The PDK used here is ASAP7 with modified .lib files: the timing, capacitance and power values were changed, while the .lef, .gds and wire RC files are unchanged. All results below are for the modified .lib, and differ from what the original PDK gives.

===== src/rtl/ctrl_pipeline_pkg.sv =====
// Shared definitions for the control pipeline: bundle widths, bundle bit positions,
// forwarding-select encodings, stage register layouts and their bubble constants.
package ctrl_pipeline_pkg;

  localparam int unsigned REG_AW = 5;  // register index width
  localparam int unsigned EX_W   = 5;  // {ALUop(3), ALUsrc(1), RegDst(1)}
  localparam int unsigned MEM_W  = 2;  // {MEM_cs(1), MEM_we(1)}
  localparam int unsigned WB_W   = 1;  // {Reg_we(1)}

  // EX bundle bit positions
  localparam int unsigned EX_ALUOP_MSB = 4;
  localparam int unsigned EX_ALUOP_LSB = 2;
  localparam int unsigned EX_ALUSRC    = 1;
  localparam int unsigned EX_REGDST    = 0;

  // MEM bundle bit positions
  localparam int unsigned MEM_CS = 1;
  localparam int unsigned MEM_WE = 0;

  // WB bundle bit positions
  localparam int unsigned WB_REG_WE = 0;

  // Operand select encodings
  localparam logic [1:0] FWD_RF  = 2'b00;
  localparam logic [1:0] FWD_WB  = 2'b01;
  localparam logic [1:0] FWD_MEM = 2'b10;

  typedef struct packed {
    logic              valid;
    logic [EX_W-1:0]   ex;
    logic [MEM_W-1:0]  mem;
    logic [WB_W-1:0]   wb;
    logic [REG_AW-1:0] rs;
    logic [REG_AW-1:0] rt;
    logic [REG_AW-1:0] rd;
  } id_ex_t;

  typedef struct packed {
    logic              valid;
    logic [MEM_W-1:0]  mem;
    logic [WB_W-1:0]   wb;
    logic [REG_AW-1:0] dst;
  } ex_mem_t;

  typedef struct packed {
    logic              valid;
    logic [WB_W-1:0]   wb;
    logic              mem_to_reg;
    logic [REG_AW-1:0] dst;
  } mem_wb_t;

  // A bubble is an all-zero stage: not valid, no strobes, register 0.
  localparam id_ex_t  ID_EX_BUBBLE  = '0;
  localparam ex_mem_t EX_MEM_BUBBLE = '0;
  localparam mem_wb_t MEM_WB_BUBBLE = '0;

  function automatic logic [EX_W-1:0] make_ex(logic [2:0] alu_op, logic alu_src,
                                               logic reg_dst);
    logic [EX_W-1:0] r;
    r = '0;
    r[EX_ALUOP_MSB:EX_ALUOP_LSB] = alu_op;
    r[EX_ALUSRC]                 = alu_src;
    r[EX_REGDST]                 = reg_dst;
    return r;
  endfunction

  // Memory read: chip select without write enable.
  function automatic logic is_load(logic [MEM_W-1:0] mem);
    return mem[MEM_CS] & ~mem[MEM_WE];
  endfunction

  // EX/MEM result is younger than MEM/WB, so it wins.
  function automatic logic [1:0] fwd_sel(logic mem_hit, logic wb_hit);
    if (mem_hit) begin
      return FWD_MEM;
    end else if (wb_hit) begin
      return FWD_WB;
    end
    return FWD_RF;
  endfunction

endpackage


===== src/rtl/ctrl_pipeline_if.sv =====
// Decode-to-pipeline control bus.
//   slave  : the pipeline (consumes decode bundles, drives stage control and hazard info)
//   master : the decode side (drives decode bundles and flush, observes stage control)
interface ctrl_pipeline_if;

  logic                                   id_valid_i;
  logic [ctrl_pipeline_pkg::EX_W-1:0]     id_ex_ctrl_i;
  logic [ctrl_pipeline_pkg::MEM_W-1:0]    id_mem_ctrl_i;
  logic [ctrl_pipeline_pkg::WB_W-1:0]     id_wb_ctrl_i;
  logic [ctrl_pipeline_pkg::REG_AW-1:0]   id_rs_i;
  logic [ctrl_pipeline_pkg::REG_AW-1:0]   id_rt_i;
  logic [ctrl_pipeline_pkg::REG_AW-1:0]   id_rd_i;
  logic                                   flush_i;

  logic [ctrl_pipeline_pkg::EX_W-1:0]     ex_ctrl_o;
  logic [ctrl_pipeline_pkg::REG_AW-1:0]   ex_rs_o;
  logic [ctrl_pipeline_pkg::REG_AW-1:0]   ex_rt_o;
  logic [ctrl_pipeline_pkg::REG_AW-1:0]   ex_dst_o;
  logic [ctrl_pipeline_pkg::MEM_W-1:0]    mem_ctrl_o;
  logic [ctrl_pipeline_pkg::REG_AW-1:0]   mem_dst_o;
  logic                                   wb_we_o;
  logic                                   wb_mem_to_reg_o;
  logic [ctrl_pipeline_pkg::REG_AW-1:0]   wb_dst_o;
  logic                                   stall_o;
  logic [1:0]                             fwd_a_o;
  logic [1:0]                             fwd_b_o;

  modport slave (
    input  id_valid_i, id_ex_ctrl_i, id_mem_ctrl_i, id_wb_ctrl_i,
    input  id_rs_i, id_rt_i, id_rd_i, flush_i,
    output ex_ctrl_o, ex_rs_o, ex_rt_o, ex_dst_o, mem_ctrl_o, mem_dst_o,
    output wb_we_o, wb_mem_to_reg_o, wb_dst_o, stall_o, fwd_a_o, fwd_b_o
  );

  modport master (
    output id_valid_i, id_ex_ctrl_i, id_mem_ctrl_i, id_wb_ctrl_i,
    output id_rs_i, id_rt_i, id_rd_i, flush_i,
    input  ex_ctrl_o, ex_rs_o, ex_rt_o, ex_dst_o, mem_ctrl_o, mem_dst_o,
    input  wb_we_o, wb_mem_to_reg_o, wb_dst_o, stall_o, fwd_a_o, fwd_b_o
  );

endinterface


===== src/rtl/ctrl_pipeline_stage_reg.sv =====
// Generic pipeline stage register with asynchronous active-low reset.
// Each edge it loads either d_i or the bubble value (bubble_i=1).
//   clk_i     clock, rising edge
//   rst_n_i   asynchronous active-low reset, clears to BubbleVal
//   bubble_i  load BubbleVal instead of d_i
//   d_i       next stage contents
//   q_o       current stage contents
module pipe_stage_reg #(
  parameter int unsigned      Width     = 8,
  parameter logic [Width-1:0] BubbleVal = '0
) (
  input  logic             clk_i,
  input  logic             rst_n_i,
  input  logic             bubble_i,
  input  logic [Width-1:0] d_i,
  output logic [Width-1:0] q_o
);

  logic [Width-1:0] stage_q;

  always_ff @(posedge clk_i or negedge rst_n_i) begin
    if (!rst_n_i) begin
      stage_q <= BubbleVal;
    end else if (bubble_i) begin
      stage_q <= BubbleVal;
    end else begin
      stage_q <= d_i;
    end
  end

  assign q_o = stage_q;

endmodule


===== src/rtl/ctrl_pipeline.sv =====
// Control pipeline: carries decoded EX/MEM/WB control bundles and register indices through
// the ID/EX, EX/MEM and MEM/WB stage registers, inserts bubbles on flush and load-use
// stall, and produces operand-forwarding selects.
//   clk_i    clock, rising edge
//   rst_n_i  asynchronous active-low reset; empties every stage
//   bus      ctrl_pipeline_if.slave: decode bundles/indices and flush in; per-stage control,
//            destinations, stall request and fwd_a/fwd_b selects out
module ctrl_pipeline
  import ctrl_pipeline_pkg::*;
(
  input  logic              clk_i,
  input  logic              rst_n_i,
  ctrl_pipeline_if.slave    bus
);

  id_ex_t  id_ex_d,  id_ex_q;
  ex_mem_t ex_mem_d, ex_mem_q;
  mem_wb_t mem_wb_d, mem_wb_q;

  logic [REG_AW-1:0] ex_dst;
  logic              load_in_ex;
  logic              stall;
  logic              id_bubble;
  logic              mem_hit_a, mem_hit_b, wb_hit_a, wb_hit_b;
  logic              mem_writes, wb_writes;

  // ---------------------------------------------------------------------------
  // Hazard detection and next-stage contents
  // ---------------------------------------------------------------------------
  always_comb begin
    ex_dst     = id_ex_q.ex[EX_REGDST] ? id_ex_q.rd : id_ex_q.rt;
    load_in_ex = id_ex_q.valid & is_load(id_ex_q.mem);

    // rt is compared for every opcode: occasionally stalls needlessly, never misses.
    stall = load_in_ex & (ex_dst != '0) & bus.id_valid_i & ~bus.flush_i &
            ((ex_dst == bus.id_rs_i) | (ex_dst == bus.id_rt_i));

    id_bubble = bus.flush_i | stall | ~bus.id_valid_i;

    id_ex_d = '{
      valid: 1'b1,
      ex:    bus.id_ex_ctrl_i,
      mem:   bus.id_mem_ctrl_i,
      wb:    bus.id_wb_ctrl_i,
      rs:    bus.id_rs_i,
      rt:    bus.id_rt_i,
      rd:    bus.id_rd_i
    };

    ex_mem_d = '{
      valid: id_ex_q.valid,
      mem:   id_ex_q.mem,
      wb:    id_ex_q.wb,
      dst:   ex_dst
    };

    mem_wb_d = '{
      valid:      ex_mem_q.valid,
      wb:         ex_mem_q.wb,
      mem_to_reg: is_load(ex_mem_q.mem),
      dst:        ex_mem_q.dst
    };
  end

  // ---------------------------------------------------------------------------
  // Stage registers; only ID/EX can take a bubble, later stages always advance
  // ---------------------------------------------------------------------------
  pipe_stage_reg #(
    .Width     ($bits(id_ex_t)),
    .BubbleVal (ID_EX_BUBBLE)
  ) u_id_ex (
    .clk_i    (clk_i),
    .rst_n_i  (rst_n_i),
    .bubble_i (id_bubble),
    .d_i      (id_ex_d),
    .q_o      (id_ex_q)
  );

  pipe_stage_reg #(
    .Width     ($bits(ex_mem_t)),
    .BubbleVal (EX_MEM_BUBBLE)
  ) u_ex_mem (
    .clk_i    (clk_i),
    .rst_n_i  (rst_n_i),
    .bubble_i (1'b0),
    .d_i      (ex_mem_d),
    .q_o      (ex_mem_q)
  );

  pipe_stage_reg #(
    .Width     ($bits(mem_wb_t)),
    .BubbleVal (MEM_WB_BUBBLE)
  ) u_mem_wb (
    .clk_i    (clk_i),
    .rst_n_i  (rst_n_i),
    .bubble_i (1'b0),
    .d_i      (mem_wb_d),
    .q_o      (mem_wb_q)
  );

  // ---------------------------------------------------------------------------
  // Forwarding: only valid, register-writing, non-r0 producers qualify
  // ---------------------------------------------------------------------------
  always_comb begin
    mem_writes = ex_mem_q.valid & ex_mem_q.wb[WB_REG_WE] & (ex_mem_q.dst != '0);
    wb_writes  = mem_wb_q.valid & mem_wb_q.wb[WB_REG_WE] & (mem_wb_q.dst != '0);
    mem_hit_a  = mem_writes & (ex_mem_q.dst == id_ex_q.rs);
    mem_hit_b  = mem_writes & (ex_mem_q.dst == id_ex_q.rt);
    wb_hit_a   = wb_writes & (mem_wb_q.dst == id_ex_q.rs);
    wb_hit_b   = wb_writes & (mem_wb_q.dst == id_ex_q.rt);
  end

  // ---------------------------------------------------------------------------
  // Outputs
  // ---------------------------------------------------------------------------
  assign bus.ex_ctrl_o       = id_ex_q.ex;
  assign bus.ex_rs_o         = id_ex_q.rs;
  assign bus.ex_rt_o         = id_ex_q.rt;
  assign bus.ex_dst_o        = ex_dst;
  assign bus.mem_ctrl_o      = ex_mem_q.mem;
  assign bus.mem_dst_o       = ex_mem_q.dst;
  assign bus.wb_we_o         = mem_wb_q.valid & mem_wb_q.wb[WB_REG_WE];
  assign bus.wb_mem_to_reg_o = mem_wb_q.mem_to_reg;
  assign bus.wb_dst_o        = mem_wb_q.dst;
  assign bus.stall_o         = stall;
  assign bus.fwd_a_o         = fwd_sel(mem_hit_a, wb_hit_a);
  assign bus.fwd_b_o         = fwd_sel(mem_hit_b, wb_hit_b);

endmodule


===== src/flat_wrapper.sv =====
// flat-port wrapper written by rule: the top's interface ports become plain ports
module ctrl_pipeline_flat import ctrl_pipeline_pkg::*;
  (clk_i, rst_n_i, bus_id_valid_i, bus_id_ex_ctrl_i, bus_id_mem_ctrl_i, bus_id_wb_ctrl_i, bus_id_rs_i, bus_id_rt_i, bus_id_rd_i, bus_flush_i, bus_ex_ctrl_o, bus_ex_rs_o, bus_ex_rt_o, bus_ex_dst_o, bus_mem_ctrl_o, bus_mem_dst_o, bus_wb_we_o, bus_wb_mem_to_reg_o, bus_wb_dst_o, bus_stall_o, bus_fwd_a_o, bus_fwd_b_o);
  ctrl_pipeline_if bus_i ();
  input  logic clk_i;
  input  logic rst_n_i;
  input wire logic [$bits(bus_i.id_valid_i)-1:0] bus_id_valid_i;
  input wire logic [$bits(bus_i.id_ex_ctrl_i)-1:0] bus_id_ex_ctrl_i;
  input wire logic [$bits(bus_i.id_mem_ctrl_i)-1:0] bus_id_mem_ctrl_i;
  input wire logic [$bits(bus_i.id_wb_ctrl_i)-1:0] bus_id_wb_ctrl_i;
  input wire logic [$bits(bus_i.id_rs_i)-1:0] bus_id_rs_i;
  input wire logic [$bits(bus_i.id_rt_i)-1:0] bus_id_rt_i;
  input wire logic [$bits(bus_i.id_rd_i)-1:0] bus_id_rd_i;
  input wire logic [$bits(bus_i.flush_i)-1:0] bus_flush_i;
  output wire logic [$bits(bus_i.ex_ctrl_o)-1:0] bus_ex_ctrl_o;
  output wire logic [$bits(bus_i.ex_rs_o)-1:0] bus_ex_rs_o;
  output wire logic [$bits(bus_i.ex_rt_o)-1:0] bus_ex_rt_o;
  output wire logic [$bits(bus_i.ex_dst_o)-1:0] bus_ex_dst_o;
  output wire logic [$bits(bus_i.mem_ctrl_o)-1:0] bus_mem_ctrl_o;
  output wire logic [$bits(bus_i.mem_dst_o)-1:0] bus_mem_dst_o;
  output wire logic [$bits(bus_i.wb_we_o)-1:0] bus_wb_we_o;
  output wire logic [$bits(bus_i.wb_mem_to_reg_o)-1:0] bus_wb_mem_to_reg_o;
  output wire logic [$bits(bus_i.wb_dst_o)-1:0] bus_wb_dst_o;
  output wire logic [$bits(bus_i.stall_o)-1:0] bus_stall_o;
  output wire logic [$bits(bus_i.fwd_a_o)-1:0] bus_fwd_a_o;
  output wire logic [$bits(bus_i.fwd_b_o)-1:0] bus_fwd_b_o;
  assign bus_i.id_valid_i = bus_id_valid_i;
  assign bus_i.id_ex_ctrl_i = bus_id_ex_ctrl_i;
  assign bus_i.id_mem_ctrl_i = bus_id_mem_ctrl_i;
  assign bus_i.id_wb_ctrl_i = bus_id_wb_ctrl_i;
  assign bus_i.id_rs_i = bus_id_rs_i;
  assign bus_i.id_rt_i = bus_id_rt_i;
  assign bus_i.id_rd_i = bus_id_rd_i;
  assign bus_i.flush_i = bus_flush_i;
  assign bus_ex_ctrl_o = bus_i.ex_ctrl_o;
  assign bus_ex_rs_o = bus_i.ex_rs_o;
  assign bus_ex_rt_o = bus_i.ex_rt_o;
  assign bus_ex_dst_o = bus_i.ex_dst_o;
  assign bus_mem_ctrl_o = bus_i.mem_ctrl_o;
  assign bus_mem_dst_o = bus_i.mem_dst_o;
  assign bus_wb_we_o = bus_i.wb_we_o;
  assign bus_wb_mem_to_reg_o = bus_i.wb_mem_to_reg_o;
  assign bus_wb_dst_o = bus_i.wb_dst_o;
  assign bus_stall_o = bus_i.stall_o;
  assign bus_fwd_a_o = bus_i.fwd_a_o;
  assign bus_fwd_b_o = bus_i.fwd_b_o;
  ctrl_pipeline u_core (.clk_i(clk_i), .rst_n_i(rst_n_i), .bus(bus_i));
endmodule

===== config.mk =====
export PLATFORM = asap7
export DESIGN_NAME = ctrl_pipeline_flat
export DESIGN_NICKNAME = d
export VERILOG_FILES = /design/src/rtl/ctrl_pipeline_pkg.sv /design/src/rtl/ctrl_pipeline_if.sv /design/src/rtl/ctrl_pipeline_stage_reg.sv /design/src/rtl/ctrl_pipeline.sv /design/src/flat_wrapper.sv
export SDC_FILE = /design/constraint.sdc
export NUM_CORES = 1
export LEC_CHECK = 0
export ABC_AREA = 1
export BC_NLDM_LIB_FILES = /design/modified/asap7sc7p5t_AO_RVT_FF_nldm_211120.lib /design/modified/asap7sc7p5t_INVBUF_RVT_FF_nldm_220122.lib /design/modified/asap7sc7p5t_OA_RVT_FF_nldm_211120.lib /design/modified/asap7sc7p5t_SIMPLE_RVT_FF_nldm_211120.lib /design/modified/asap7sc7p5t_SEQ_RVT_FF_nldm_220123.lib
export BUFFER_PORTS_ARGS = -buffer_cell BUFx2_ASAP7_75t_R
export CAP_MARGIN = 20
export CORE_MARGIN = 1
export CORE_UTILIZATION = 49
export CORNER = BC
export CTS_BUF_LIST = BUFx2_ASAP7_75t_R
export CTS_CLUSTER_DIAMETER = 8
export DETAILED_ROUTE_END_ITERATION = 12
export HOLD_SLACK_MARGIN = 3.0
export PLACE_DENSITY = 0.76
export SKIP_CTS_REPAIR_TIMING = 1
export SYNTH_ARGS = -nofsm -noshare
export SYNTH_HDL_FRONTEND = slang
export SYNTH_SLANG_ARGS = --single-unit

===== constraint.sdc =====
# times in ps, capacitances in fF
create_clock -name clk_i -period 375 [get_ports clk_i]
set_input_delay 56.25 -clock clk_i [delete_from_list [all_inputs] [get_ports clk_i]]
set_output_delay 56.25 -clock clk_i [all_outputs]
set_load 5 [all_outputs]

===== asap7_excerpts/config.mk =====
# Excerpt of asap7/config.mk
# The design's config.mk overrides what is set with ?=.
export DONT_USE_CELLS          = *x1p*_ASAP7* *xp*_ASAP7*
export DONT_USE_CELLS          += SDF* ICG*
export PLACE_DENSITY ?= 0.60
export MIN_ROUTING_LAYER       ?= M2
export MIN_CLK_ROUTING_LAYER   ?= M4
export MAX_ROUTING_LAYER       ?= M7

===== asap7_excerpts/tech.lef =====
# Excerpt of asap7/lef/asap7_tech_1x_201209.lef
LAYER M1
  TYPE ROUTING ;
  DIRECTION VERTICAL ;
  PITCH 0.036 ;
  WIDTH 0.018 ;
END M1
LAYER M2
  TYPE ROUTING ;
  DIRECTION HORIZONTAL ;
  WIDTH 0.018 ;
  PITCH 0.045 0.036 ;
END M2
LAYER M3
  TYPE ROUTING ;
  DIRECTION VERTICAL ;
  PITCH 0.036 ;
  WIDTH 0.018 ;
END M3
LAYER M4
  TYPE ROUTING ;
  DIRECTION HORIZONTAL ;
  PITCH 0.048 ;
  WIDTH 0.024 ;
END M4
LAYER M5
  TYPE ROUTING ;
  DIRECTION VERTICAL ;
  PITCH 0.048 ;
  WIDTH 0.024 ;
END M5
LAYER M6
  TYPE ROUTING ;
  DIRECTION HORIZONTAL ;
  PITCH 0.064 ;
  WIDTH 0.032 ;
END M6
LAYER M7
  TYPE ROUTING ;
  DIRECTION VERTICAL ;
  PITCH 0.064 ;
  WIDTH 0.032 ;
  TYPE ROUTING ;
  DIRECTION VERTICAL ;
END M7
# Excerpt of asap7/lef/asap7sc7p5t_28_R_1x_220121a.lef
SITE asap7sc7p5t
  CLASS CORE ;
  SIZE 0.054 BY 0.270 ;
END asap7sc7p5t

===== asap7_excerpts/setRC.tcl =====
# Excerpt of asap7/setRC.tcl
# kohm/um and fF/um, for estimates until the routed wires are extracted.
set_layer_rc -layer M2 -resistance 4.62311E-02 -capacitance 1.84542E-01
set_layer_rc -layer M3 -resistance 3.63251E-02 -capacitance 1.53955E-01
set_layer_rc -layer M4 -resistance 2.03083E-02 -capacitance 1.89434E-01
set_layer_rc -layer M5 -resistance 1.93005E-02 -capacitance 1.71593E-01
set_layer_rc -layer M6 -resistance 1.18619E-02 -capacitance 1.76146E-01
set_layer_rc -layer M7 -resistance 1.25311E-02 -capacitance 1.47030E-01
set_wire_rc -signal -resistance 3.23151E-02 -capacitance 1.73323E-01
set_wire_rc -clock -resistance 5.13971E-02 -capacitance 1.44549E-01

===== asap7_excerpts/modified/cells.lib =====
/* modified .lib: these are not the original PDK's values */
/* An excerpt, not the whole library; the values are the modified ones that the flow read. It holds,
   for a selection of cell families, the type with the most instances after synthesis of the first
   run. It also covers part of the worst setup path after synthesis of the first run. Some of that
   path's arcs have their delay table, with only the index points near the path's slews and loads.
   The other tables are samples, cut to their first index points. All files have the units and
   conditions of the first. Other cells, attributes and tables are omitted. */
/* /design/modified/asap7sc7p5t_INVBUF_RVT_FF_nldm_220122.lib (modified) */
library (asap7sc7p5t_INVBUF_RVT_FF_nldm_211120) {
  delay_model : table_lookup;
  capacitive_load_unit (1,ff);
  leakage_power_unit : "1pW";
  time_unit : "1ps";
  voltage_unit : "1V";
  nom_voltage : 0.77;
  lu_table_template (delay_template_7x7_x1) {
    variable_1 : input_net_transition;
    variable_2 : total_output_net_capacitance;
  }
  cell (BUFx2_ASAP7_75t_R) {
    area : 0.0729;
    leakage_power () {
      value : 80.8901;
    }
    pin (Y) {
      direction : output;
      function : "A";
      max_capacitance : 92.16;
    }
    pin (A) {
      direction : input;
      capacitance : 0.577042;
    }
  }
  cell (BUFx6f_ASAP7_75t_R) {
    area : 0.1458;
    pin (Y) {
      direction : output;
      function : "A";
      max_capacitance : 184.32;
      timing () {
        related_pin : "A";
        timing_sense : positive_unate;
        timing_type : combinational;
        cell_fall (delay_template_7x7_x1) {
          index_1 ("20, 40");
          index_2 ("5.76, 11.52, 23.04");
          values ( \
            "20.6166, 23.7063, 29.2346", \
            "25.7526, 28.9856, 34.6332" \
          );
        }
      }
    }
    pin (A) {
      direction : input;
      capacitance : 1.33316;
    }
  }
  cell (INVx1_ASAP7_75t_R) {
    area : 0.04374;
    leakage_power () {
      value : 27.0714;
    }
    pin (Y) {
      direction : output;
      function : "!A";
      max_capacitance : 46.08;
      timing () {
        related_pin : "A";
        timing_sense : negative_unate;
        timing_type : combinational;
        cell_rise (delay_template_7x7_x1) {
          index_1 ("5, 10, 20");
          index_2 ("0.72, 1.44, 2.88");
          values ( \
            "6.58952, 9.09509, 14.0014", \
            "8.46473, 11.2287, 16.1129", \
            "11.1185, 14.7899, 20.5751" \
          );
        }
      }
    }
    pin (A) {
      direction : input;
      capacitance : 0.642693;
    }
  }
}
/* /design/modified/asap7sc7p5t_OA_RVT_FF_nldm_211120.lib (modified) */
library (asap7sc7p5t_OA_RVT_FF_nldm_211120) {
  lu_table_template (delay_template_7x7_x1) {
    variable_1 : input_net_transition;
    variable_2 : total_output_net_capacitance;
  }
  cell (OAI21x1_ASAP7_75t_R) {
    area : 0.11664;
    leakage_power () {
      value : 108.058;
    }
    pin (Y) {
      direction : output;
      function : "(!A1 * !A2) + (!B)";
      max_capacitance : 46.08;
      timing () {
        related_pin : "A1";
        timing_sense : negative_unate;
        timing_type : combinational;
        cell_rise (delay_template_7x7_x1) {
          index_1 ("5, 10, 20");
          index_2 ("0.72, 1.44, 2.88");
          values ( \
            "8.0053, 10.017, 13.9093", \
            "9.586, 11.5662, 15.4704", \
            "12.224, 14.6732, 18.8554" \
          );
        }
      }
    }
    pin (A1) {
      direction : input;
      capacitance : 1.05333;
    }
    pin (A2) {
      direction : input;
      capacitance : 0.917082;
    }
    pin (B) {
      direction : input;
      capacitance : 1.17206;
    }
  }
}
/* /design/modified/asap7sc7p5t_SIMPLE_RVT_FF_nldm_211120.lib (modified) */
library (asap7sc7p5t_SIMPLE_RVT_FF_nldm_250407) {
  lu_table_template (delay_template_7x7) {
    variable_1 : input_net_transition;
    variable_2 : total_output_net_capacitance;
  }
  power_lut_template (power_template_7x7) {
    variable_1 : input_transition_time;
    variable_2 : total_output_net_capacitance;
  }
  cell (AND2x2_ASAP7_75t_R) {
    area : 0.08748;
    cell_leakage_power : 63.9726;
    leakage_power () {
      value : 63.9726;
    }
    pin (Y) {
      direction : output;
      function : "(A * B)";
      max_capacitance : 92.16;
    }
    pin (A) {
      direction : input;
      capacitance : 0.661667;
    }
    pin (B) {
      direction : input;
      capacitance : 0.675103;
    }
  }
  cell (AND2x4_ASAP7_75t_R) {
    area : 0.1458;
    pin (Y) {
      direction : output;
      function : "(A * B)";
      max_capacitance : 184.32;
      timing () {
        related_pin : "A";
        timing_sense : positive_unate;
        timing_type : combinational;
        cell_fall (delay_template_7x7) {
          index_1 ("10, 20");
          index_2 ("2.88, 5.76");
          values ( \
            "17.7271, 20.2042", \
            "21.3938, 23.8689" \
          );
        }
      }
    }
    pin (A) {
      direction : input;
      capacitance : 1.3201;
    }
    pin (B) {
      direction : input;
      capacitance : 1.27214;
    }
  }
  cell (NAND2x1_ASAP7_75t_R) {
    area : 0.08748;
    cell_leakage_power : 87.6274;
    leakage_power () {
      value : 87.6274;
    }
    pin (Y) {
      direction : output;
      function : "(!A) + (!B)";
      max_capacitance : 46.08;
      timing () {
        related_pin : "A";
        timing_sense : negative_unate;
        timing_type : combinational;
        cell_rise (delay_template_7x7) {
          index_1 ("5, 10, 20");
          index_2 ("0.72, 1.44, 2.88");
          values ( \
            "8.45288, 10.6353, 14.8777", \
            "10.2394, 12.4349, 16.7062", \
            "13.4008, 16.0131, 20.4528" \
          );
        }
      }
    }
    pin (A) {
      direction : input;
      capacitance : 1.10056;
    }
    pin (B) {
      direction : input;
      capacitance : 1.10216;
    }
  }
  cell (NOR2x1_ASAP7_75t_R) {
    area : 0.08748;
    cell_leakage_power : 40.8269;
    leakage_power () {
      value : 40.8269;
    }
    pin (Y) {
      direction : output;
      function : "(!A * !B)";
      max_capacitance : 46.08;
      timing () {
        related_pin : "B";
        timing_sense : negative_unate;
        timing_type : combinational;
        cell_rise (delay_template_7x7) {
          index_1 ("5, 10, 20, 40");
          index_2 ("1.44, 2.88");
          values ( \
            "8.80827, 13.0093", \
            "10.4674, 14.7027", \
            "13.2118, 18.1689", \
            "16.7674, 23.2402" \
          );
        }
      }
      internal_power () {
        related_pin : "B";
        rise_power (power_template_7x7) {
          index_1 ("5, 10, 20");
          index_2 ("0.72, 1.44, 2.88");
          values ( \
            "0.571121, 0.58432, 0.594935", \
            "0.556447, 0.567393, 0.581817", \
            "0.553854, 0.559408, 0.568607" \
          );
        }
      }
    }
    pin (A) {
      direction : input;
      capacitance : 0.871552;
    }
    pin (B) {
      direction : input;
      capacitance : 0.883352;
    }
  }
  cell (OR5x1_ASAP7_75t_R) {
    area : 0.11664;
    cell_leakage_power : 76.8373;
    leakage_power () {
      value : 76.8373;
    }
    pin (Y) {
      direction : output;
      function : "(A) + (B) + (C) + (D) + (E)";
      max_capacitance : 46.08;
      timing () {
        related_pin : "A";
        timing_sense : positive_unate;
        timing_type : combinational;
        cell_rise (delay_template_7x7) {
          index_1 ("5, 10");
          index_2 ("0.72, 1.44, 2.88");
          values ( \
            "11.3269, 13.3506, 17.023", \
            "12.7621, 14.7856, 18.4669" \
          );
        }
      }
    }
    pin (A) {
      direction : input;
      capacitance : 0.658114;
    }
    pin (B) {
      direction : input;
      capacitance : 0.606074;
    }
    pin (C) {
      direction : input;
      capacitance : 0.60375;
    }
    pin (D) {
      direction : input;
      capacitance : 0.604221;
    }
    pin (E) {
      direction : input;
      capacitance : 0.651513;
    }
  }
  cell (TIEHIx1_ASAP7_75t_R) {
    area : 0.04374;
    cell_leakage_power : 0.908088;
    leakage_power () {
      value : 0.908088;
    }
    pin (H) {
      direction : output;
      function : "1";
    }
  }
  cell (XOR2x2_ASAP7_75t_R) {
    area : 0.16038;
    cell_leakage_power : 182.955;
    leakage_power () {
      value : 182.955;
    }
    pin (Y) {
      direction : output;
      function : "(A * !B) + (!A * B)";
      max_capacitance : 92.16;
      timing () {
        related_pin : "A";
        timing_sense : non_unate;
        timing_type : combinational;
        cell_fall (delay_template_7x7) {
          index_1 ("20, 40");
          index_2 ("1.44, 2.88");
          values ( \
            "19.7154, 21.8673", \
            "24.2432, 26.4614" \
          );
        }
      }
      internal_power () {
        related_pin : "B";
        rise_power (power_template_7x7) {
          index_1 ("5, 10, 20");
          index_2 ("1.44, 2.88, 5.76");
          values ( \
            "0.735112, 0.74279, 0.755457", \
            "0.728151, 0.73738, 0.747404", \
            "0.724209, 0.732866, 0.744094" \
          );
        }
      }
    }
    pin (A) {
      direction : input;
      capacitance : 1.08545;
    }
    pin (B) {
      direction : input;
      capacitance : 1.1791;
    }
  }
}
/* /design/modified/asap7sc7p5t_SEQ_RVT_FF_nldm_220123.lib (modified) */
library (asap7sc7p5t_SEQ_RVT_FF_nldm_220123) {
  lu_table_template (delay_template_7x7) {
    variable_1 : input_net_transition;
    variable_2 : total_output_net_capacitance;
  }
  power_lut_template (passive_power_template_7x1) {
    variable_1 : input_transition_time;
  }
  cell (DFFASRHQNx1_ASAP7_75t_R) {
    area : 0.37908;
    leakage_power () {
      value : 148.723;
    }
    pin (QN) {
      direction : output;
      function : "IQN";
      max_capacitance : 46.08;
      timing () {
        related_pin : "CLK";
        timing_sense : non_unate;
        timing_type : rising_edge;
        cell_fall (delay_template_7x7) {
          index_1 ("5, 10");
          index_2 ("1.44, 2.88, 5.76, 11.52");
          values ( \
            "42.0583, 48.6269, 58.6455, 74.8027", \
            "43.657, 50.2263, 60.2419, 76.3985" \
          );
        }
      }
    }
    pin (CLK) {
      direction : input;
      capacitance : 0.518247;
      internal_power () {
        when : "(!D * !RESETN * !SETN * !QN)";
        rise_power (passive_power_template_7x1) {
          index_1 ("5, 10");
          values ( \
            "0.277635, 0.273618" \
          );
        }
      }
    }
    pin (D) {
      direction : input;
      capacitance : 0.642132;
    }
    pin (RESETN) {
      direction : input;
      capacitance : 0.826996;
    }
    pin (SETN) {
      direction : input;
      capacitance : 1.19939;
    }
    ff (IQN,IQNN) {
      clear : "!SETN";
      clocked_on : "CLK";
      next_state : "!D";
      preset : "!RESETN";
    }
  }
}

The following results are with the modified .lib, not the original.
---- Cells and area after synthesis of the first run, for the excerpt's cell types ----
instances and area
  cell type        count  total area (um^2)
  INVx1            64     2.799
  DFFASRHQNx1      41     15.542
  NOR2x1           39     3.412
  BUFx2            27     1.968
  XOR2x2           22     3.528
  NAND2x1          7      0.612
  OAI21x1          4      0.467
  AND2x2           4      0.350
  BUFx6f           3      0.437
  OR5x1            3      0.350
  AND2x4           1      0.146
  TIEHIx1          1      0.044
  other types (9)  26     3.587
  all cells        242    33.242

---- Slew, load and delay along the worst setup path after synthesis of the first run ----
Ideal clock, no wire load.
start of the path
  kind .................................... flip-flop to output port
  clock arrival at the launching flip-flop .. 0.0 ps
arc by arc
  cell type    timing arc  edges       slew at the input (ps)  load capacitance (fF)  cell delay (ps)
  DFFASRHQNx1  CLK->QN     rise->fall  0.0                     3.22                   48.2
  BUFx6f       A->Y        fall->fall  29.6                    8.69                   24.7
  AND2x4       A->Y        fall->fall  13.1                    1.78                   17.9
  NOR2x2       B->Y        fall->rise  7.4                     8.34                   17.7
  XOR2x2       A->Y        rise->fall  31.5                    1.07                   21.8
  NAND2x1      A->Y        fall->rise  6.8                     1.15                   10.4
  NOR3x1       A->Y        rise->fall  13.3                    0.88                   10.2
  NOR2x1       B->Y        fall->rise  14.4                    1.80                   12.8
  NOR2x1       B->Y        rise->fall  17.3                    5.00                   22.0
end of the path
  data arrival time ....................... 185.7 ps
  data required time ...................... 318.8 ps
  setup slack ............................. 133.0 ps

The following results are with the modified .lib, not the original.
==> flow_summary.ini, run 1 <==
[placement]
port_buffers = 65
place_inst = 377
place_area_sq_um = 39.07
hpwl_microns = 433
gp_congestion = 0.5394

[global_route]
grt-ovfl-total = 0
grt_first_pass_wirelength_microns = 832
grt_pass1_vias = 1961
grt_max_degree = 42
grt_use_total_pct = 6.512

[cts]
insertion_delay_ps = 47
clk_pin_slew_worst_paths_ps = 37
h-tree-depth = 2
clock_path_buffers = 2
tritoncts = built
numCtsBuffers = 5
cts_root_buffer = BUFx2
clock-sinks = 41

[synth]
synth_cells = 242
synth-simple-area-share_pct = 21.71
syn_area_sq_um = 33.24
synth_comb_area_leader = simple AND/OR/NAND/NOR gates
yosys.area.top_type = DFFASRHQNx1
synth.yosys.warnings = 1
synth_compound_area_share_pct = 1.404
synth_area_leaders = DFFASRHQNx1, XOR2x2, NOR2x1
ys_ff_latch = 41
seq_area_frac_synth_pct = 46.75
synth_top_area_share_pct = 46.75
yosysUniqueCellTypes = 21
synth_xor_area_share_pct = 13.99
synth.avg_cell_area_sq_um = 0.1374
synthAdderAreaFrac_pct = 0

[floorplanning]
core_sq_um = 66.48
num_io_pins = 66
dieArea_sq_um = 104.8
fp.dieH_microns = 10.24
core.rowCount = 30
initial_utilization_pct = 50.00
dieWidth_microns = 10.24

[routing]
drtAntennaViolNets = 0
vias_per_cell = 4.925
wl_microns = 505
drc = 0
drt_iter0_drc = 34
num_vias = 1896
wl_per_cell_microns = 1.312
dr.pass1.iters = 3

[sta]
final-setup-viol-count = 0
slew_viol_final = 0
setup_tns_ps = 0
period_share_pct = 90.40
fin_skew_ps = 4.537
worstMarginPinSlew_ps = 182.3
hold_ws_ps = 17.68
max-slew-margin-rel_pct = 43.04
fin_crit_ps = 339.0
hold_viol = 0
rsz0062_at_grt = no
fmax_mhz = 2950

[finish]
multiInputGateArea_sq_um = 12.33
area_delta_synth_final_pct = 20.18
stdcell_area_sq_um = 39.95
drive_gt1_share_pct = 35.38
n_antenna_cell = 0
num-fill-cells = 399
utilization_pct = 60.09
num-nets-final = 351
seq_area_sq_um = 15.54
instances_no_fill = 385

[pwr]
combPwrFrac_pct = 27.7
swShare_pct = 44.11
p_int_uw = 142.8
power.switching_uw = 112.7
max-vdd-ir-drop_v = 0.001599
clkPwrFrac_pct = 32.5
p_leak_uw = 0.01700
power_density_nw_per_um2 = 6394
seqPwrFrac_pct = 39.8

[setup_path]
worstPathArrival_ps = 283
crit_fanout = 12
endpoint_kind = output port
start_kind = register
r2r_cells = 9
worstPathRequired_ps = 319
worstSetupPathType = reg -> out

[job]
maxCapViolations = 0

[status]
status = finished, final reports clean

[min_path]
hold_path_class = in -> reg
holdPathStages = 3
synth_stat cells (all sizes together):
library cell,n
INV,66
NOR2,45
DFFASRHQN,41
BUF,30
XOR2,22
NAND2,7
XNOR2,7
AND2,5
NOR3,5
OAI21,4
OR5,3
OR4,2
AND4,1
AND5,1
NAND3,1
OR3,1
TIEHI,1
cells by family (layout without fill, tap and decap cells):
logic type	after synthesis	in the layout
XOR/XNOR	29	29
AO/OA/AOI/OAI	4	4
flip-flops	41	41
other	1	41
buffers and inverters	96	139
AND/OR/NAND/NOR	71	71
registers in the layout, indices dropped and copies added (netlist names):
signal,count
u_core.u_id_ex.q_o,24
u_core.u_ex_mem.q_o,9
u_core.u_mem_wb.q_o,8
power groups by stage:
stage / registers, uW / clock network (uW) / logic (uW)
4_1_cts: 102 / 84.4 / 71.3
2_1_floorplan: 103 / 0 / 58.3
6_report: 102 / 82.9 / 70.8
5_1_grt: 102 / 89.2 / 74.5
3_5_place_dp: 105 / 0 / 71.2
3_3_place_gp: 104 / 0 / 70.7
final timing paths:
path,from,end,slack [ps]
worst max-delay path,u_core.u_id_ex.q_o[18],bus_stall_o,36
worst min-delay path,bus_id_wb_ctrl_i,u_core.u_id_ex.q_o[15],18
worst max register to register,u_core.u_id_ex.q_o[18],u_core.u_id_ex.q_o[16],62
worst min register to register,u_core.u_id_ex.q_o[17],u_core.u_ex_mem.q_o[7],31
max in group asynchronous,rst_n_i,u_core.u_ex_mem.q_o[0],311
min in group asynchronous,rst_n_i,u_core.u_id_ex.q_o[20],31
routing by layer:
layer	up-vias	track usage (%)	wire length (microns)
M4	35	3.726	60
M2	982	11.56	159
M3	99	13.65	254
M1	780	-	-
M5	0	3.003	30
M6	0	0	0
M7	-	0	0
through the flow:
stage               setup WS [ps]  power [uW]
floorplan                   133.0       161.3
global placement            76.41       175.1
detailed placement          71.96       175.8
CTS                         34.03       257.5
global route                23.28       266.2
finish                      35.99       255.4
area by class of cell:
| cell class | count | share of cell area, % |
|---|---|---|
| tap | 60 | 4.380 |
| sequential | 41 | 38.91 |
| inverter | 66 | 7.299 |
| tie | 41 | 4.489 |
| timing repair buffer | 65 | 11.86 |
| clock buffer | 5 | 0.9124 |
| clock inverter | 3 | 1.277 |
| multi-input combinational | 104 | 30.88 |
critical path, cell delays in order, from the launching register on:
cell and delay [ps]:
DFFASRHQNx1 82, INVx2 27, NOR2x1 13, NOR2x1 19, XOR2x2 22, NAND2x1 9, NOR3x1 13, NOR2x1 14
NOR2x1 11, BUFx2 25
layout by cell type (no fill, tap or decap), types with 2 or more instances in the layout:
cell type    instances
NOR3x1               5
BUFx2               70
INVx1               64
XNOR2x2              7
OR4x1                2
DFFASRHQNx1         41
NAND2x1              7
AND2x2               4
INVx2                2
XOR2x2              22
NOR2x2               6
TIEHIx1             41
OR5x1                3
NOR2x1              39
OAI21x1              4
No activity file was read; power rests on OpenSTA's default activity.
==> inputs of run 2 (changes only) <==
--- a/config.mk
+++ b/config.mk
@@ -7,7 +7,7 @@
 export LEC_CHECK = 0
 export ABC_AREA = 1
 export BC_NLDM_LIB_FILES = /design/modified/asap7sc7p5t_AO_RVT_FF_nldm_211120.lib /design/modified/asap7sc7p5t_INVBUF_RVT_FF_nldm_220122.lib /design/modified/asap7sc7p5t_OA_RVT_FF_nldm_211120.lib /design/modified/asap7sc7p5t_SIMPLE_RVT_FF_nldm_211120.lib /design/modified/asap7sc7p5t_SEQ_RVT_FF_nldm_220123.lib
-export BUFFER_PORTS_ARGS = -buffer_cell BUFx2_ASAP7_75t_R
+export BUFFER_PORTS_ARGS = -buffer_cell BUFx3_ASAP7_75t_R
 export CAP_MARGIN = 20
 export CORE_MARGIN = 1
 export CORE_UTILIZATION = 49
The following results are with the modified .lib, not the original.
==> run 2 against run 1 <==
Against the previous run:
- utilization increased by 1.0 points
- sequential power hardly changed
- first-iteration DRC count shrank 5.9%
- global-route usage about the same
- cell area up 1.7%
- final cell count unchanged
- critical path depth unchanged
==> flow_summary.ini, run 2 (same netlist as run 1, synthesis figures left out) <==
[pwr]
p_int_uw = 144.4
p_leak_uw = 0.01847
swShare_pct = 43.00
power.switching_uw = 108.9
clkPwrFrac_pct = 30.3
max-vdd-ir-drop_v = 0.002068
seqPwrFrac_pct = 40.1
power_density_nw_per_um2 = 6236
combPwrFrac_pct = 29.6

[floorplanning]
num_io_pins = 66
dieArea_sq_um = 104.8
core.rowCount = 30
fp.dieH_microns = 10.24
dieWidth_microns = 10.24
core_sq_um = 66.48
initial_utilization_pct = 50.00

[routing]
drc = 0
drtAntennaViolNets = 0
wl_per_cell_microns = 1.294
vias_per_cell = 4.821
drt_iter0_drc = 32
wl_microns = 498
dr.pass1.iters = 3
num_vias = 1856

[sta]
fmax_mhz = 3009
final-setup-viol-count = 0
period_share_pct = 88.63
hold_viol = 0
rsz0062_at_grt = no
setup_tns_ps = 0
slew_viol_final = 0
max-slew-margin-rel_pct = 41.74
fin_crit_ps = 332.4
worstMarginPinSlew_ps = 186.4
setup_ws_ps = 42.62
fin_skew_ps = 4.711

[finish]
final_cell_mix = BUFx3, INVx1, DFFASRHQNx1, TIEHIx1, NOR2x1
largest_reg_flops = 24
n_antenna_cell = 0
area_delta_synth_final_pct = 22.19
utilization_pct = 61.10
final_common_cell = BUFx3
drive_gt1_share_pct = 35.38
num-nets-final = 351

[job]
maxCapViolations = 0

[cts]
clock_path_buffers = 2
clock-sinks = 41
clk_pin_slew_worst_paths_ps = 32
numCtsBuffers = 5
cts_root_buffer = BUFx2
tritoncts = built
insertion_delay_ps = 47
h-tree-depth = 2

[setup_path]
crit_fanout = 12
crit_top_cell = NOR2x1
endpoint_kind = output port
critPathSlowestCell = DFFASRHQNx1
worstPathRequired_ps = 319
start_kind = register
cp.depth = 9
worstSetupPathType = reg -> out
slowest_delay_ps = 80
worstPathArrival_ps = 276
r2r_cells = 9
cp.buffers_inverters = 2
cp_top_family = flip-flops
worstPathCellList = INVx2, NOR2x1, NOR2x1, XOR2x2, NAND2x1, NOR3x1, NOR2x1, NOR2x1, BUFx3

[status]
status = finished, final reports clean

[min_path]
hold_path_class = in -> async

[placement]
hpwl_microns = 429.9
gp_congestion = 0.5400
port_buffers = 65
pre_cts_ws_ps = 70.41

[global_route]
grt_pass1_vias = 1902
grt-ovfl-total = 0
grt_use_total_pct = 6.536
grt_max_degree = 42
grt_first_pass_wirelength_microns = 831
[run 2: area by class of cell]
class                      instances  area (sq um)
sequential                        41         15.54
multi-input combinational        104         12.33
fill                             366         25.86
timing repair buffer              65         5.686
tap                               60         1.750
tie                               41         1.793
clock inverter                     3        0.2333
inverter                          66         2.916
clock buffer                       5        0.3645
[run 2: power by group through the flow]
stage	Combinational [uW]	Sequential, uW	Clock, uW
finish	75.0	102	76.8
global route	78.6	102	83.2
CTS	75.4	102	77.5
detailed placement	75.4	105	0
global placement	74.9	104	0
floorplan	58.3	103	0
[run 2: worst paths after layout]
check	start	endpoint	slack, ps
worst max-delay path	u_core.u_id_ex.q_o[18]	bus_stall_o	43
worst min-delay path	rst_n_i	u_core.u_id_ex.q_o[19]	16
worst max register to register	u_core.u_id_ex.q_o[18]	u_core.u_id_ex.q_o[7]	63
worst min register to register	u_core.u_id_ex.q_o[23]	u_core.u_ex_mem.q_o[8]	33
max in group asynchronous	rst_n_i	u_core.u_ex_mem.q_o[1]	327
min in group clk_i	bus_id_rd_i[2]	u_core.u_id_ex.q_o[2]	19
[run 2: routing by layer]
| metal | global-route usage [%] | wire [microns] | share of wire, % | vias to the layer above |
|---|---|---|---|---|
| M1 | - | - | - | 780 |
| M2 | 12.37 | 161 | 32 | 950 |
| M6 | 0 | 1 | 0.20 | 0 |
| M5 | 2.794 | 29 | 5.8 | 2 |
| M7 | 0 | 0 | 0 | - |
| M3 | 13.34 | 251 | 50 | 89 |
| M4 | 3.606 | 54 | 11 | 35 |
[run 2: through the flow]
step / total power [uW] / area [sq um] / std cells / hold slack, ps
after detailed placement: 179.9 / 40.02 / 377 / 36.07
after global routing: 264.2 / 40.62 / 385 / 14.53
after CTS: 254.7 / 40.62 / 385 / 17.73
final: 253.3 / 40.62 / 385 / 15.97
after global placement: 179.3 / 40.02 / 377 / 33.86
after floorplan: 161.3 / 34.99 / 282 / 33.61
==> inputs of run 3 (changes only) <==
--- a/config.mk
+++ b/config.mk
@@ -9,14 +9,16 @@
 export BC_NLDM_LIB_FILES = /design/modified/asap7sc7p5t_AO_RVT_FF_nldm_211120.lib /design/modified/asap7sc7p5t_INVBUF_RVT_FF_nldm_220122.lib /design/modified/asap7sc7p5t_OA_RVT_FF_nldm_211120.lib /design/modified/asap7sc7p5t_SIMPLE_RVT_FF_nldm_211120.lib /design/modified/asap7sc7p5t_SEQ_RVT_FF_nldm_220123.lib
 export BUFFER_PORTS_ARGS = -buffer_cell BUFx3_ASAP7_75t_R
 export CAP_MARGIN = 20
+export CELL_PAD_IN_SITES_DETAIL_PLACEMENT = 0
+export CELL_PAD_IN_SITES_GLOBAL_PLACEMENT = 1
 export CORE_MARGIN = 1
-export CORE_UTILIZATION = 49
+export CORE_UTILIZATION = 47
 export CORNER = BC
 export CTS_BUF_LIST = BUFx2_ASAP7_75t_R
 export CTS_CLUSTER_DIAMETER = 8
 export DETAILED_ROUTE_END_ITERATION = 12
 export HOLD_SLACK_MARGIN = 3.0
-export PLACE_DENSITY = 0.76
+export PLACE_DENSITY = 0.9
 export SKIP_CTS_REPAIR_TIMING = 1
 export SYNTH_ARGS = -nofsm -noshare
 export SYNTH_HDL_FRONTEND = slang
The following results are with the modified .lib, not the original.
==> run 3 against run 2 <==
Against the previous run:
- register-to-register slack hardly changed
- clock-buffer cell count is the same
- die area rose by 3.4%
- setup slack improved by 0.17 ps
- final cell count unchanged
- via count is 2.2% higher
- clock power is essentially flat
- critical path type unchanged
==> flow_summary.ini, run 3 (same netlist as run 1, synthesis figures left out) <==
[sta]
worstMarginPinSlew_ps = 181.0
fin_skew_ps = 4.683
max-slew-margin-rel_pct = 43.44
setup_tns_ps = 0
fmax_mhz = 3010
hold_viol = 0
slew_viol_final = 0
period_share_pct = 88.59
rsz0062_at_grt = no
fin_crit_ps = 332.2
final-setup-viol-count = 0

[finish]
utilization_pct = 59.91
n_antenna_cell = 0
final_common_cell = BUFx3
area_delta_synth_final_pct = 22.19
num-fill-cells = 383
largest_reg_flops = 24
final_cell_mix = BUFx3, INVx1, DFFASRHQNx1, TIEHIx1, NOR2x1
drive_gt1_share_pct = 35.38
num-nets-final = 351

[setup_path]
worstSetupPathType = reg -> out
worstPathRequired_ps = 319
start_kind = register
crit_fanout = 12
endpoint_kind = output port
worstPathArrival_ps = 276
reg2reg_slack_ps = 64

[routing]
num_vias = 1896
drc = 0
drtAntennaViolNets = 0
wl_per_cell_microns = 1.278
dr.pass1.iters = 3
vias_per_cell = 4.925
wl_m3_microns = 252
drt_iter0_drc = 12
wl_m4_microns = 52
wl_microns = 492
wl_m2_microns = 160

[cts]
cts_root_buffer = BUFx2
h-tree-depth = 2
clock_path_buffers = 2
insertion_delay_ps = 46
tritoncts = built
numCtsBuffers = 5
clock-sinks = 41
clk_pin_slew_worst_paths_ps = 33

[floorplanning]
dieWidth_microns = 10.41
initial_utilization_pct = 49.03
dieArea_sq_um = 108.4
core_sq_um = 67.80
fp.dieH_microns = 10.41
num_io_pins = 66
core.rowCount = 30

[pwr]
power_density_nw_per_um2 = 6233
max-vdd-ir-drop_v = 0.002011
p_leak_uw = 0.01847

[placement]
port_buffers = 65
hpwl_microns = 426.6
gp_congestion = 0.5323

[global_route]
grt-ovfl-total = 0
grt_pass1_vias = 1964
grt_first_pass_wirelength_microns = 832
grt_use_total_pct = 5.991
grt_max_degree = 42

[status]
status = finished, final reports clean

[min_path]
hold_path_class = in -> async

[job]
maxCapViolations = 0
[run 3: cell counts in the layout (fill, tap and decap cells not counted)]
Identical to the previous run, type by type.
[run 3: metal layers]
| layer | up-vias | part of all wire [%] | GRT usage [%] |
|---|---|---|---|
| M6 | 0 | 0 | 0 |
| M2 | 976 | 33 | 11.16 |
| M1 | 780 | - | - |
| M3 | 106 | 51 | 12.50 |
| M5 | 0 | 5.5 | 2.498 |
| M4 | 34 | 11 | 3.215 |
| M7 | - | 0 | 0 |
[run 3: stage by stage]
stage | cells | instance area (sq um) | worst slack, ps | power (uW) | hold slack, ps
floorplan | 282 | 34.99 | 133.0 | 161.3 | 33.61
global placement | 377 | 40.02 | 75.18 | 179.4 | 33.73
detailed placement | 377 | 40.02 | 70.83 | 180.0 | 34.74
CTS | 385 | 40.62 | 41.32 | 254.9 | 17.93
global route | 385 | 40.62 | 30.60 | 263.3 | 15.41
finish | 385 | 40.62 | 42.79 | 253.2 | 18.29
[run 3: final timing paths]
check	startpoint	endpoint	cells past startpoint
max	u_core.u_id_ex.q_o[18]	bus_stall_o	9
min	rst_n_i	u_core.u_id_ex.q_o[21]	1
max reg2reg	u_core.u_id_ex.q_o[18]	u_core.u_id_ex.q_o[15]	9
min reg2reg	u_core.u_id_ex.q_o[23]	u_core.u_ex_mem.q_o[8]	1
max in group asynchronous	rst_n_i	u_core.u_ex_mem.q_o[2]	1
min in group clk_i	bus_id_ex_ctrl_i[2]	u_core.u_id_ex.q_o[20]	3
[run 3: area by class of cell]
class / count / area (sq um) / area share, %
clock buffer: 5 / 0.3645 / 0.8973
clock inverter: 3 / 0.2333 / 0.5743
inverter: 66 / 2.916 / 7.179
multi-input combinational: 104 / 12.33 / 30.37
sequential: 41 / 15.54 / 38.26
tap: 60 / 1.750 / 4.307
tie: 41 / 1.793 / 4.415
timing repair buffer: 65 / 5.686 / 14.00
[run 3: critical path: stages (launching register included)]
cell and delay (ps):
DFFASRHQNx1 81, INVx2 27, NOR2x1 13, NOR2x1 19, XOR2x2 21, NAND2x1 9, NOR3x1 12, NOR2x1 14
NOR2x1 10, BUFx3 21
[run 3: where the power goes]
group | total [uW] | switching (uW) | internal (uW)
logic | 75.0 | 44.2 | 30.8
clock network | 76.6 | 57.3 | 19.4
registers | 102 | 7.35 | 94.2
total | 253 | 109 | 144
